===== src/rtl/alu_cmd_driver_pkg.sv =====
// Shared definitions for the nibble-serial ALU command driver.
// Latency: n/a (types and constants only).
// Backpressure: n/a.
package alu_cmd_driver_pkg;

    // ALU opcodes, passed through to the ALU unchanged
    localparam logic [2:0] OP_ADD = 3'b000;
    localparam logic [2:0] OP_SUB = 3'b001;
    localparam logic [2:0] OP_AND = 3'b010;
    localparam logic [2:0] OP_OR  = 3'b011;
    localparam logic [2:0] OP_NOT = 3'b100;
    localparam logic [2:0] OP_XOR = 3'b101;
    localparam logic [2:0] OP_NEG = 3'b110;
    localparam logic [2:0] OP_SHL = 3'b111;

    // ALU flag bit positions
    localparam int FLG_C = 0;
    localparam int FLG_V = 1;
    localparam int FLG_Z = 2;
    localparam int FLG_N = 3;

    // Header nibble layout: {use_acc, opcode[2:0]}
    localparam int USE_ACC_BIT = 3;

    typedef enum logic [2:0] {
        S_OP  = 3'd0,
        S_A   = 3'd1,
        S_B   = 3'd2,
        S_EX  = 3'd3,
        S_RSP = 3'd4
    } state_t;

    // Opcode field of a header nibble
    function automatic logic [2:0] hdr_opcode(input logic [3:0] hdr);
        return hdr[2:0];
    endfunction

    // Accumulator-select field of a header nibble
    function automatic logic hdr_use_acc(input logic [3:0] hdr);
        return hdr[USE_ACC_BIT];
    endfunction

endpackage


===== src/rtl/alu_cmd_driver.sv =====
// Collects {header, A, B} nibbles, drives the external ALU from registers, returns {flags, result}.
// Latency: one execute cycle after operand B is taken, then the response is held until accepted.
// Backpressure: cmd_ready drops from execute until the response transfers; rsp_data holds while rsp_ready=0.
module alu_cmd_driver
    import alu_cmd_driver_pkg::*;
#(
    parameter int             W       = 4,
    parameter logic [W-1:0]   ACC_RST = 4'b0000
) (
    input  logic             clk,
    input  logic             rst_n,
    input  logic             cmd_valid,
    output logic             cmd_ready,
    input  logic [3:0]       cmd_data,
    output logic             rsp_valid,
    input  logic             rsp_ready,
    output logic [2*W-1:0]   rsp_data,
    output logic [W-1:0]     alu_in1,
    output logic [W-1:0]     alu_in2,
    output logic [2:0]       alu_opcode,
    input  logic [W-1:0]     alu_out,
    input  logic [3:0]       alu_flags,
    output logic [W-1:0]     acc
);

    state_t         state;
    logic [2:0]     op_q;
    logic [W-1:0]   a_q;
    logic [W-1:0]   b_q;
    logic [W-1:0]   res_q;
    logic [3:0]     flg_q;
    logic [W-1:0]   acc_q;
    logic           cmd_ready_q;
    logic           rsp_valid_q;

    logic           cmd_xfer;
    logic           rsp_xfer;

    assign cmd_xfer = cmd_valid && cmd_ready_q;
    assign rsp_xfer = rsp_valid_q && rsp_ready;

    // Command FSM: gathers nibbles, runs one execute cycle, then holds the response until taken
    always_ff @(posedge clk or negedge rst_n) begin
        if (!rst_n) begin
            state       <= S_OP;
            cmd_ready_q <= 1'b1;
            rsp_valid_q <= 1'b0;
            op_q        <= OP_ADD;
            a_q         <= '0;
            b_q         <= '0;
            res_q       <= '0;
            flg_q       <= '0;
            acc_q       <= ACC_RST;
        end else begin
            case (state)
                S_OP: begin
                    if (cmd_xfer) begin
                        op_q <= hdr_opcode(cmd_data);
                        // Chained ops reuse the accumulator as A and skip the A nibble
                        if (hdr_use_acc(cmd_data)) begin
                            a_q   <= acc_q;
                            state <= S_B;
                        end else begin
                            state <= S_A;
                        end
                    end
                end
                S_A: begin
                    if (cmd_xfer) begin
                        a_q   <= cmd_data;
                        state <= S_B;
                    end
                end
                S_B: begin
                    // B is always collected, even for unary opcodes that ignore it
                    if (cmd_xfer) begin
                        b_q         <= cmd_data;
                        state       <= S_EX;
                        cmd_ready_q <= 1'b0;
                    end
                end
                S_EX: begin
                    // ALU inputs have been stable from registers for this whole cycle
                    res_q       <= alu_out;
                    flg_q       <= alu_flags;
                    acc_q       <= alu_out;
                    rsp_valid_q <= 1'b1;
                    state       <= S_RSP;
                end
                S_RSP: begin
                    if (rsp_xfer) begin
                        rsp_valid_q <= 1'b0;
                        cmd_ready_q <= 1'b1;
                        state       <= S_OP;
                    end
                end
                default: begin
                    state       <= S_OP;
                    cmd_ready_q <= 1'b1;
                    rsp_valid_q <= 1'b0;
                end
            endcase
        end
    end

    assign cmd_ready  = cmd_ready_q;
    assign rsp_valid  = rsp_valid_q;
    assign rsp_data   = {flg_q, res_q};
    assign alu_in1    = a_q;
    assign alu_in2    = b_q;
    assign alu_opcode = op_q;
    assign acc        = acc_q;

endmodule


===== config.mk =====
export PLATFORM = ihp-sg13g2
export DESIGN_NAME = alu_cmd_driver
export DESIGN_NICKNAME = d
export VERILOG_FILES = /design/src/rtl/alu_cmd_driver_pkg.sv /design/src/rtl/alu_cmd_driver.sv
export SDC_FILE = /design/constraint.sdc
export NUM_CORES = 1
export LEC_CHECK = 0
export BUFFER_PORTS_ARGS = -buffer_cell sg13g2_buf_2
export CORE_MARGIN = 25
export CORE_UTILIZATION = 49
export DETAILED_ROUTE_END_ITERATION = 8
export GPL_TIMING_DRIVEN = 0
export PLACE_DENSITY_LB_ADDON = 0.12
export SYNTH_ARGS = -nofsm -noshare
export SYNTH_HDL_FRONTEND = slang
export SYNTH_SLANG_ARGS = --single-unit

===== constraint.sdc =====
create_clock -name clk -period 1.2 [get_ports clk]
set_input_delay 0.06 -clock clk [delete_from_list [all_inputs] [get_ports clk]]
set_output_delay 0.06 -clock clk [all_outputs]
set_load 0.02 [all_outputs]

* Word level (Yosys, flattened, before mapping) *
Index checks and enable logic that the tools add are counted.

storage, ports and cells
  register bits after elaboration = 24
  bits in latches = 0
  bits in writable memories = 0
  memory bits (read-only) = 0
  input port bits = 16
  output and inout port bits = 25
  word-level logic and storage cells = 46
  memories kept = 0

operators by class
  add/sub/neg operators = 0
  $mul = 0
  divide/modulo/power cells = 0
  $lt $le $gt $ge = 0
  equality and inequality tests = 9
  shifts and indexed selects = 0
  muxes and demuxes = 15
  bitwise operators = 2
  reductions and logical operators = 12

operator list
  cell                                           count
  one-hot mux 3 bit (5 select lines)             1
  2-to-1 mux 3 bit                               4
  2-to-1 mux 4 bit                               3
  != test 2 bit, second input constant           5
  one-hot mux 4 bit (2 select lines)             1
  AND reduction 4 bit                            2
  == test 3 x 2 -> 1 bit, second input constant  2
  one-hot mux 1 bit (3 select lines)             2
  AND reduction 2 bit                            3
  OR reduction 3 bit                             2
  == test 3 x 1 -> 1 bit, second input constant  1
  == test 3 bit, second input constant           1
  logical NOT 3 bit                              1
  2-to-1 mux 1 bit                               3
  AND reduction 3 bit                            1
  logical AND 1 bit                              2
  2-to-1 mux 2 bit                               1
  NOT 1 bit                                      2
  nonzero test 2 bit                             1

* Depth between registers and ports, before layout *
Gate-level depths: netlist of run 1.

  depth after elaboration = 4
  gate-level depth with buffers = 4
  depth with buffers taken out = 4

* Worst setup path before layout of run 1 *
OpenSTA, ideal clock, no wires.

  kind = flip-flop to flip-flop
  start = register state[1]
  end = register b_q[0], in the netlist alu_in2[0]
  library setup time = 122 ps
  data arrival time = 733 ps
  required time = 1078 ps
  slack = 345 ps
  stages on the path, launching flop included = 4
  path buffers = 0
  period minus slack after synthesis = 855 ps
  path through = dfrbpq_1 -> nand3_1 -> nor3_2 -> mux2_1

between the ends
  longest elaborated chain between the ends = 2

ends and longest elaborated chain
  item                           line                  RTL
  start, declared                alu_cmd_driver.sv:26  state_t state;
  start signal, assigned         alu_cmd_driver.sv:45  state <= S_OP;
  start signal, assigned         alu_cmd_driver.sv:62  state <= S_B;
  start signal, assigned         alu_cmd_driver.sv:64  state <= S_A;
  == test 3 x 2 -> 1 bit         alu_cmd_driver.sv:55  case (state)
  AND reduction 2 bit (no line)  -
  end signal, assigned           alu_cmd_driver.sv:77  b_q <= cmd_data;
  end, declared                  alu_cmd_driver.sv:29  logic [W-1:0] b_q;

No other way between the ends.
A chain may end at the register's enable or synchronous reset.

* Worst setup path in the final report of run 1 *
  start = register state[2]
  end = register a_q[3], in the netlist alu_in1[3]

between the ends
  longest elaborated chain between the ends = 3
  elaborated cells on any way between the ends = 8
  classes of those cells = eq/ne: 4; mux: 1; reduce/logical: 3

ends and longest elaborated chain
  item                                                                  line                  RTL
  == test 3 x 1 -> 1 bit / logical NOT 3 bit (equally long branches)    alu_cmd_driver.sv:55
  != test 2 bit (no line) / nonzero test 2 bit (equally long branches)  -
  AND reduction 4 bit (no line)                                         -
  end signal, assigned                                                  alu_cmd_driver.sv:61  a_q <= acc_q;
  end signal, assigned                                                  alu_cmd_driver.sv:70  a_q <= cmd_data;
  end, declared                                                         alu_cmd_driver.sv:28  logic [W-1:0] a_q;

Several ways; a longest one is shown, not always the timed one.

==> results.md, run 1 <==
* Cell variety after synth at 22
* Reg2Reg Depth at 5
* Hold bufs inserted after CTS at 0
* Initial DRC count at 27
* Port Buffers at 40
* CTS tree: built
* Yosys top cell by area: dfrbpq_1
* Hold Path Sink: flg_q[1]
* Synth warn at 1
* Most frequent cells in the layout: buf_2 (45), dfrbpq_1 (24), mux2_1 (23)
* Buf/Inv on CP at 2
* Hold crit path type: primary input to flip-flop
* DR WL/cell at slightly below 30 um
* Slowest cell on crit path: nor3_2
* Cts bufs inserted at 5
* Gpl congestion at a little over 0.5
* Final min period at between 1 and 1.5 ns
* Root buffer cell: buf_2
* Pwr Density at ~1300 nW/um^2
* Crit-path max FO at 8
* Largest net degree at the start of global routing at 9
* Peak VDD IR at approximately 11000 uV
* Most common cell after layout, fill and taps aside: buf_2
* Vias at 726
* WL Metal3 at between 1500 and 2000 um
* Cell Chain, Critical Path: buf_8 > buf_1 > nor3_2 > mux2_1 > mux2_1
* # rows at 16
* Total Neg Setup Slack at 0 ns
* WL final at 3900 um
* Max Freq at 905 MHz
* Largest family of logic cells by synthesized area: multiplexers
* # fillers at 184
* Max Buffers Root-to-Sink at 2
* Cts repair resizes at 0
* Post-Route Skew at roughly 0.00089 ns
* Most used cell, CP: mux2_1
* DR vias/cell at 5.54
* Vias in the first global route at ~830
* First-pass GRT wire length at slightly below 6000 um
* Synthesized Nets at 96
* Hold Violations, Final at 0
* Worst Path Arrival at 1.20 ns
* R2r setup slk at ~0.095 ns
* Compound-gate portion of the synthesized area at 0.0442
* Area of the multi-input gates at approximately 670 sq um
* Clock sink count at 24
* Syn Std Cell Area at roughly 1900 sq um
* Endpoint type of the worst setup path: flip-flop
* Post-synth top area share at 0.609
* Register area at 1180 sq um
* Req. time, crit path at 1.29 ns
* Outcome: complete, no violations
* Die W at about 110 um
* Ys flop type: dfrbpq_1
* Min-delay src: alu_flags[1]
* Die span in y at roughly 110 um
* Static Leakage at 101 nW
* Wl on Metal2 at 2320 um
* Top delay family on crit path: multiplexers
* Die Footprint at 12700 sq um
* Ant diodes at 0
* IO Count at 41
* Final Cycle Share at 0.921
* CTS clk-pin slew, worst paths at roughly 0.060 ns
* Detailed-placement wirelength estimate at 3220 um
* Kind of critical path: flip-flop to flip-flop
* WHS Path Cells at 2
* Grt total ovfl at 0
* Synth area leaders: dfrbpq_1 (61%), mux2_1 (22%), o21ai_1 (2.3%), nor3_2 (1.7%), buf_1 (1.5%)
* Initial antenna violation count at 0
* Initial Utilization at 0.516
* Max-fanout violation count at 0
* Slew headroom at 0.887
* Clock latency on the worst-skew pair at about 0.2 ns
* RSZ-0062 raised after global routing: no
* Post-synthesis cell count at 80
* FF+latch count, synth at 24
* Area delta synth->final at 23.4%
* Setup Fix Bufs, Post-CTS at 0
* Total track usage at 0.0445
* Kind of start point of the critical path: flip-flop
* Max-cap violations at 0
* Drc violations at 0
* Mux cell area share after synthesis at 0.216
* Slew @ Worst Pin at 0.282 ns
* Pwr Total at 3.12 mW
* Tapcell Cnt at 0
* Reg2reg start: state[2]
* Metal4 WL post-DR at ~2 um
* Endpoints failing setup at 0
* Simple-Gate Fraction of Synth Area at 0.0883
* Max stage delay on crit path at 0.23 ns
* Slew Viols, Final at 0
* Router iterations before antenna repair at 4
* Share of cells above drive strength 1 at 0.405
* Final #Nets at 149
* Register area share after synthesis at 0.609
* R2r endpoint: alu_in1[3]
* H-tree levels at 2
* Core area at 3740 sq um
* Area share of xor/xnor cells in the synthesized design at 0
* Post-route ant nets at 0
* Mean Syn Cell Area at 24.1 sq um
logic make-up (layout without fill, tap and decap cells):
logic type,count (synthesis),count (layout)
AOI/OAI and AO/OA,9,9
buffers and inverters,9,60
DFF,24,24
and+or+nand+nor,15,15
muxes,23,23
stage by stage:
stage / hold WS (ns) / area (sq um) / instances / util / setup WS (ns)
finish: 0.0453 / 2380 / 131 / 0.636 / 0.0948
global route: 0.0216 / 2380 / 131 / 0.636 / 0.0128
CTS: 0.0402 / 2380 / 131 / 0.636 / 0.0826
detailed placement: 0.253 / 2340 / 126 / 0.624 / 0.0966
global placement: 0.250 / 2290 / 120 / 0.612 / 0.242
floorplan: 0.157 / 1930 / 80 / - / 0.345
routing by layer:
layer	track usage	part of all wire
Metal4	0	0.00051
Metal2	0.118	0.59
Metal3	0.0664	0.41
Metal5	0	0
state kept, by name, summed over array words and instances, names as in the netlist:
name	count
state	3
alu_in1	4
alu_opcode	3
rsp_valid	1
alu_in2	4
cmd_ready	1
acc	4
flg_q	4
synthesized netlist by cell type (all sizes together), types with 2 or more instances:
cell type,n
dfrbpq,24
mux2,23
buf,5
o21ai,5
inv,4
a21oi,3
nor2,3
nor3,3
nand2,2
worst max path at each step:
stage	end	cells after the start	startpoint
floorplan	alu_in2[0]	3	state[1]
global placement	flg_q[1]	3	state[1]
detailed placement	flg_q[3]	5	state[2]
CTS	flg_q[2]	5	state[2]
global route	flg_q[2]	5	state[2]
finish	alu_in1[3]	5	state[2]
cell type report:
type / instances / share of cell area
Timing Repair Buffer: 46 / 0.171
Multi-Input combinational cell: 47 / 0.283
Buffer: 5 / 0.0221
Clock buffer: 5 / 0.0190
Inverter: 4 / 0.0122
Sequential cell: 24 / 0.494
worst reg2reg max path: cells and delay by family, from the launching register on:
family / cells / stage delay, ns
mux: 2 / 0.32
simple gates: 1 / 0.23
buf+inv: 2 / 0.24
flops: 1 / 0.20
power by group:
part	internal [mW]	switching (mW)	total, mW
logic	0.564	0.557	1.12
registers	1.59	0.172	1.76
clock network	0.0834	0.156	0.240
Power figures use the tool's default switching activity.
==> run 2: changes to the inputs <==
Settings changed: PLACE_DENSITY set to 0.85, PLACE_DENSITY_LB_ADDON 0.12 to unset.
==> run 2 against run 1 <==
Global-route usage rose by 0.11 points. Flip-flop and latch count stayed put. Sequential share of layout area is the same. Routed wire length increased by 3.3%. Highest routed layer unchanged. Via count rose by 3.9%. Cell count unchanged. Final area stayed put. Clock skew increased by 0.0014 ns. Die area did not move. First-iteration DRC count rose to 2.7 times the previous value. Clock-buffer cell count is the same. Largest power group unchanged.
==> results.md, run 2 (synthesis gave the netlist of run 1 again) <==
* Slew headroom at 0.882 (was 0.887)
* Drc violations at 0 (unchanged)
* Post-route ant nets at 0 (unchanged)
* Top delay family on crit path: buffers and inverters (was multiplexers)
* Hold crit path type: primary input to flip-flop (unchanged)
* Max-fanout violation count at 0 (unchanged)
* Die span in y at 113 um (unchanged)
* Most common cell after layout, fill and taps aside: buf_2 (unchanged)
* Initial Utilization at 0.516 (unchanged)
* Die W at 113 um (unchanged)
* Share of cells above drive strength 1 at 0.405 (unchanged)
* Initial DRC count at 74 (was 27)
* Static Leakage at 101 nW (about the same)
* Core area at 3740 sq um (unchanged)
* Final Cycle Share at 0.940 (was 0.921)
* Cts bufs inserted at 5 (unchanged)
* Hold Violations, Final at 0 (unchanged)
* Post-Route Skew at 0.00231 ns (was 0.000888 ns)
* # fillers at 181 (was 184)
* Max Freq at 887 MHz (was 905 MHz)
* Inst Count DP at 126 (unchanged)
* Non-Filler Instances at 131 (unchanged)
* Kind of start point of the critical path: flip-flop (unchanged)
* Hold bufs inserted after CTS at 0 (unchanged)
* Tapcell Cnt at 0 (unchanged)
* Final WS setup at 0.0723 ns (was 0.0948 ns)
* Total Neg Setup Slack at 0 ns (unchanged)
* Vias at 754 (was 726)
* Clock latency on the worst-skew pair at 0.20 ns (about the same)
* Cell Chain, Critical Path: buf_8 > buf_1 > nor2_2 > buf_1 > mux2_1 (was buf_8 > buf_1 > nor3_2 > mux2_1 > mux2_1)
* Most frequent cells in the layout: buf_2 (45), dfrbpq_1 (24), mux2_1 (23) (unchanged)
* Root buffer cell: buf_2 (unchanged)
* Final #Nets at 149 (unchanged)
* Endpoint type of the worst setup path: flip-flop (unchanged)
* Cts repair resizes at 0 (unchanged)
* DR WL/cell at 30.7 um (was 29.8 um)
* Slew Viols, Final at 0 (unchanged)
* Kind of critical path: flip-flop to flip-flop (unchanged)
* Max Buffers Root-to-Sink at 2 (unchanged)
* Largest net degree at the start of global routing at 9 (unchanged)
* Req. time, crit path at 1.29 ns (about the same)
* Vias in the first global route at 813 (was 832)
* CTS clk-pin slew, worst paths at 0.07 ns (was 0.06 ns)
* Peak VDD IR at 6050 uV (was 10700 uV)
* # rows at 16 (unchanged)
* Final Util at 0.636 (unchanged)
* WL final at 4030 um (was 3900 um)
* Die Footprint at 12700 sq um (unchanged)
* Setup Fix Bufs, Post-CTS at 0 (unchanged)
* Pwr Total at 3.14 mW (was 3.12 mW)
* DR vias/cell at 5.76 (was 5.54)
* Buf/Inv on CP at 3 (was 2)
* Port Buffers at 40 (unchanged)
* Most used cell, CP: buf_1 (was mux2_1)
* Area delta synth->final at 23.4% (unchanged)
* Max stage delay on crit path at 0.23 ns (about the same)
* Outcome: complete, no violations (unchanged)
* Router iterations before antenna repair at 4 (unchanged)
* Endpoints failing setup at 0 (unchanged)
* First-pass GRT wire length at 6000 um (was 5770 um)
* Slowest cell on crit path: buf_1 (was nor3_2)
* RSZ-0062 raised after global routing: no (unchanged)
* Crit-path max FO at 8 (unchanged)
* Ant diodes at 0 (unchanged)
* IO Count at 41 (unchanged)
* Pwr Density at 1320 nW/um^2 (was 1310 nW/um^2)
* Grt total ovfl at 0 (unchanged)
* Initial antenna violation count at 0 (unchanged)
* Gpl congestion at 0.529 (was 0.508)
* Worst Path Arrival at 1.22 ns (was 1.20 ns)
* Detailed-placement wirelength estimate at 3260 um (was 3220 um)
* Pre-CTS worst setup slack at 0.0797 ns (was 0.0966 ns)
* Clock sink count at 24 (unchanged)
* H-tree levels at 2 (unchanged)
* Total track usage at 0.0456 (was 0.0445)
* Max-cap violations at 0 (unchanged)
* Slew @ Worst Pin at 0.295 ns (was 0.282 ns)
* CTS tree: built (unchanged)
* Final min period at 1.13 ns (was 1.11 ns)
[run 2: cell counts in the layout (fill, tap and decap cells not counted)]
No cell type changed its count.
[run 2: through the flow]
step	area [sq um]	hold WS (ns)
4_1_cts	2380	0.0393
5_1_grt	2380	0.0226
3_5_place_dp	2340	0.249
2_1_floorplan	1930	0.157
3_3_place_gp	2290	0.249
6_report	2380	0.0483
[run 2: report_power, final]
part / switching [mW] / internal [mW] / total (mW)
Sequential: 0.179 / 1.59 / 1.77
Combinational: 0.570 / 0.564 / 1.13
Clock: 0.156 / 0.0835 / 0.240
Total: 0.905 / 2.24 / 3.14
[run 2: layout make-up]
class	instances	area, sq um	share of cell area
clock buffers	5	45.4	0.0190
inverters	4	29.0	0.0122
flip-flops and latches	24	1180	0.494
plain buffers	5	52.6	0.0221
multi-input cells	47	673	0.283
repair buffers	46	406	0.171
[run 2: routing by layer]
metal / global-route usage / wire length [um] / up-vias
Metal5: 0 / 0 / -
Metal4: 0 / 46 / 0
Metal3: 0.0716 / 1780 / 17
Metal2: 0.116 / 2210 / 336
Metal1: - / - / 401
[run 2: final timing paths]
path                            start          to  slack, ns  cells past startpoint
min                        alu_out[3]      acc[3]       0.05                      2
max                          state[2]    flg_q[3]       0.07                      5
min reg2reg                alu_in1[0]  alu_in1[0]       0.33                      1
max reg2reg                  state[2]    flg_q[3]       0.07                      5
min in group asynchronous       rst_n    state[2]       0.12                      2
max in group asynchronous       rst_n      acc[0]       0.76                      3
==> run 3: changes to the inputs <==
Settings changed: CTS_BUF_LIST set to sg13g2_buf_16, HOLD_SLACK_MARGIN set to 0.12.
==> run 3 against run 2 <==
Non-clock buffer count increased by 5. Clock power increased to 3.5 times the previous value. Cell count up 3.8%. Critical path type unchanged. Critical path depth unchanged. Maximum frequency rose by 0.87%. Global-route usage rose by 0.12 points. Largest power group unchanged. Clock skew decreased by 0.0015 ns. Hold slack improved by 0.074 ns. Register-to-register slack about the same. Die area is the same.
==> results.md, run 3 (synthesis gave the netlist of run 1 again) <==
* Outcome: complete, no violations (unchanged)
* R2r endpoint: flg_q[3] (unchanged)
* Total Neg Setup Slack at 0 ns (unchanged)
* Peak VDD IR at 7340 uV (was 6050 uV)
* Area delta synth->final at 37.0% (was 23.4%)
* WL final at 4130 um (was 4030 um)
* Die span in y at 113 um (unchanged)
* Crit path capture: flg_q[3] (unchanged)
* Clock latency on the worst-skew pair at 0.13 ns (was 0.20 ns)
* Total track usage at 0.0468 (was 0.0456)
* Switching power at 0.977 mW (was 0.905 mW)
* Pint at 2.78 mW (was 2.24 mW)
* Die Footprint at 12700 sq um (unchanged)
* IO Count at 41 (unchanged)
* Final Cycle Share at 0.932 (was 0.940)
* Pwr Density at 1420 nW/um^2 (was 1320 nW/um^2)
* Ant diodes at 0 (unchanged)
* Router iterations before antenna repair at 4 (unchanged)
* Non-Filler Instances at 136 (was 131)
* Largest net degree at the start of global routing at 9 (unchanged)
* Cts bufs inserted at 5 (unchanged)
* Sw Ratio at 0.260 (was 0.288)
* Detailed-placement wirelength estimate at 3260 um (unchanged)
* Final Hold Slack at 0.123 ns (was 0.0483 ns)
* Endpoint type of the worst setup path: flip-flop (unchanged)
* Final min period at 1.12 ns (was 1.13 ns)
* Kind of start point of the critical path: flip-flop (unchanged)
* CP startpoint: state[2] (unchanged)
* Register area at 1180 sq um (unchanged)
* Slew @ Worst Pin at 0.290 ns (was 0.295 ns)
* Root buffer cell: buf_16 (was buf_2)
* Drc violations at 0 (unchanged)
* Gpl congestion at 0.529 (unchanged)
* Port Buffers at 40 (unchanged)
* Initial Utilization at 0.516 (unchanged)
* Req. time, crit path at 1.21 ns (was 1.29 ns)
* Core area at 3740 sq um (unchanged)
* Grt total ovfl at 0 (unchanged)
* H-tree levels at 2 (unchanged)
* CTS tree: built (unchanged)
* Max Freq at 894 MHz (was 887 MHz)
* Hold crit path type: primary input to flip-flop (unchanged)
* # rows at 16 (unchanged)
* Area of the multi-input gates at 673 sq um (unchanged)
* Inst Count DP at 126 (unchanged)
* Vias at 759 (was 754)
* Post-route ant nets at 0 (unchanged)
* Post-Route Skew at 0.000790 ns (was 0.00231 ns)
* Kind of critical path: flip-flop to flip-flop (unchanged)
* Power share of the clock group at 0.222 (was 0.076)
* Slew Viols, Final at 0 (unchanged)
* First-pass GRT wire length at 6180 um (was 6000 um)
* Seq pwr share at 0.473 (was 0.563)
* Endpoints failing setup at 0 (unchanged)
* Most frequent cells in the layout: buf_2 (40), dfrbpq_1 (24), mux2_1 (23) (was buf_2 (45), dfrbpq_1 (24), mux2_1 (23))
* Crit-path max FO at 8 (unchanged)
* Setup Fix Bufs, Post-CTS at 0 (unchanged)
* Tapcell Cnt at 0 (unchanged)
* Die W at 113 um (unchanged)
* Reg2Reg Depth at 5 (unchanged)
* Comb pwr share at 0.305 (was 0.361)
* RSZ-0062 raised after global routing: no (unchanged)
* Hold Violations, Final at 0 (unchanged)
* Worst Path Arrival at 1.13 ns (was 1.22 ns)
* Static Leakage at 94.5 nW (was 101 nW)
* Final #Nets at 154 (was 149)
* Share of cells above drive strength 1 at 0.390 (was 0.405)
* DR vias/cell at 5.58 (was 5.76)
* R2r setup slk at 0.08 ns (was 0.07 ns)
* Initial antenna violation count at 0 (unchanged)
* CTS clk-pin slew, worst paths at 0.02 ns (was 0.07 ns)
* # fillers at 151 (was 181)
* Reg2reg start: state[2] (unchanged)
* Max-fanout violation count at 0 (unchanged)
* Slew headroom at 0.885 (was 0.882)
* DR WL/cell at 30.3 um (was 30.7 um)
* Max-cap violations at 0 (unchanged)
* Most common cell after layout, fill and taps aside: buf_2 (unchanged)
* Initial DRC count at 82 (was 74)
* Vias in the first global route at 840 (was 813)
* Max Buffers Root-to-Sink at 2 (unchanged)
* Clock sink count at 24 (unchanged)
[run 3: changes by cell type in the layout (fill, tap and decap cells not counted)]
cell	delta
dlygate4sd3_1	+5
buf_16	+5
buf_2	-5
[run 3: worst min path at each step]
stage / from / to / slack, ns / depth (start not counted)
2_1_floorplan: rst_n / acc[0] / 0.16 / 0
3_3_place_gp: alu_out[3] / acc[3] / 0.25 / 2
5_1_grt: alu_flags[3] / flg_q[3] / 0.12 / 2
3_5_place_dp: alu_out[3] / acc[3] / 0.25 / 2
6_report: alu_out[2] / acc[2] / 0.12 / 2
4_1_cts: alu_flags[3] / flg_q[3] / 0.12 / 2
[run 3: per-stage QoR]
| stage | worst slack (ns) | power, mW | area (sq um) | util |
|---|---|---|---|---|
| 2_1_floorplan | 0.345 | 2.47 | 1930 | - |
| 3_3_place_gp | 0.261 | 2.88 | 2290 | 0.612 |
| 3_5_place_dp | 0.0797 | 2.94 | 2340 | 0.624 |
| 4_1_cts | 0.0652 | 3.79 | 2650 | 0.706 |
| 5_1_grt | 0.0114 | 3.95 | 2650 | 0.706 |
| 6_report | 0.0820 | 3.76 | 2650 | 0.706 |
[run 3: what timing repair did]
action	in CTS	in global routing
hold buffers	5	0
gates resized for setup	0	0
endpoints found under the hold margin	5	0
setup endpoints to repair	0	0
[run 3: power groups by stage]
stage / clock, mW / combinational, mW / sequential, mW
after floorplan: 0 / 0.536 / 1.93
after global placement: 0 / 1.10 / 1.78
after detailed placement: 0 / 1.15 / 1.79
after CTS: 0.843 / 1.16 / 1.78
after global routing: 0.879 / 1.25 / 1.82
final: 0.834 / 1.15 / 1.78
[run 3: cell type report]
class,instances,share of cell area
flip-flops and latches,24,0.444
multi-input cells,47,0.254
repair buffers,51,0.184
clock buffers,5,0.0857
plain buffers,5,0.0199
inverters,4,0.0110
[run 3: critical path, cell delays in order (launching register included)]
cell and delay (ns):
dfrbpq_1 0.18, buf_8 0.08, buf_1 0.18, nor2_2 0.12, buf_1 0.23, mux2_1 0.21
[run 3: metal layers]
metal / wire [um] / vias up / GRT usage
Metal1: - / 411 / -
Metal2: 2320 / 336 / 0.124
Metal3: 1750 / 12 / 0.0696
Metal4: 50 / 0 / 0
Metal5: 0 / - / 0
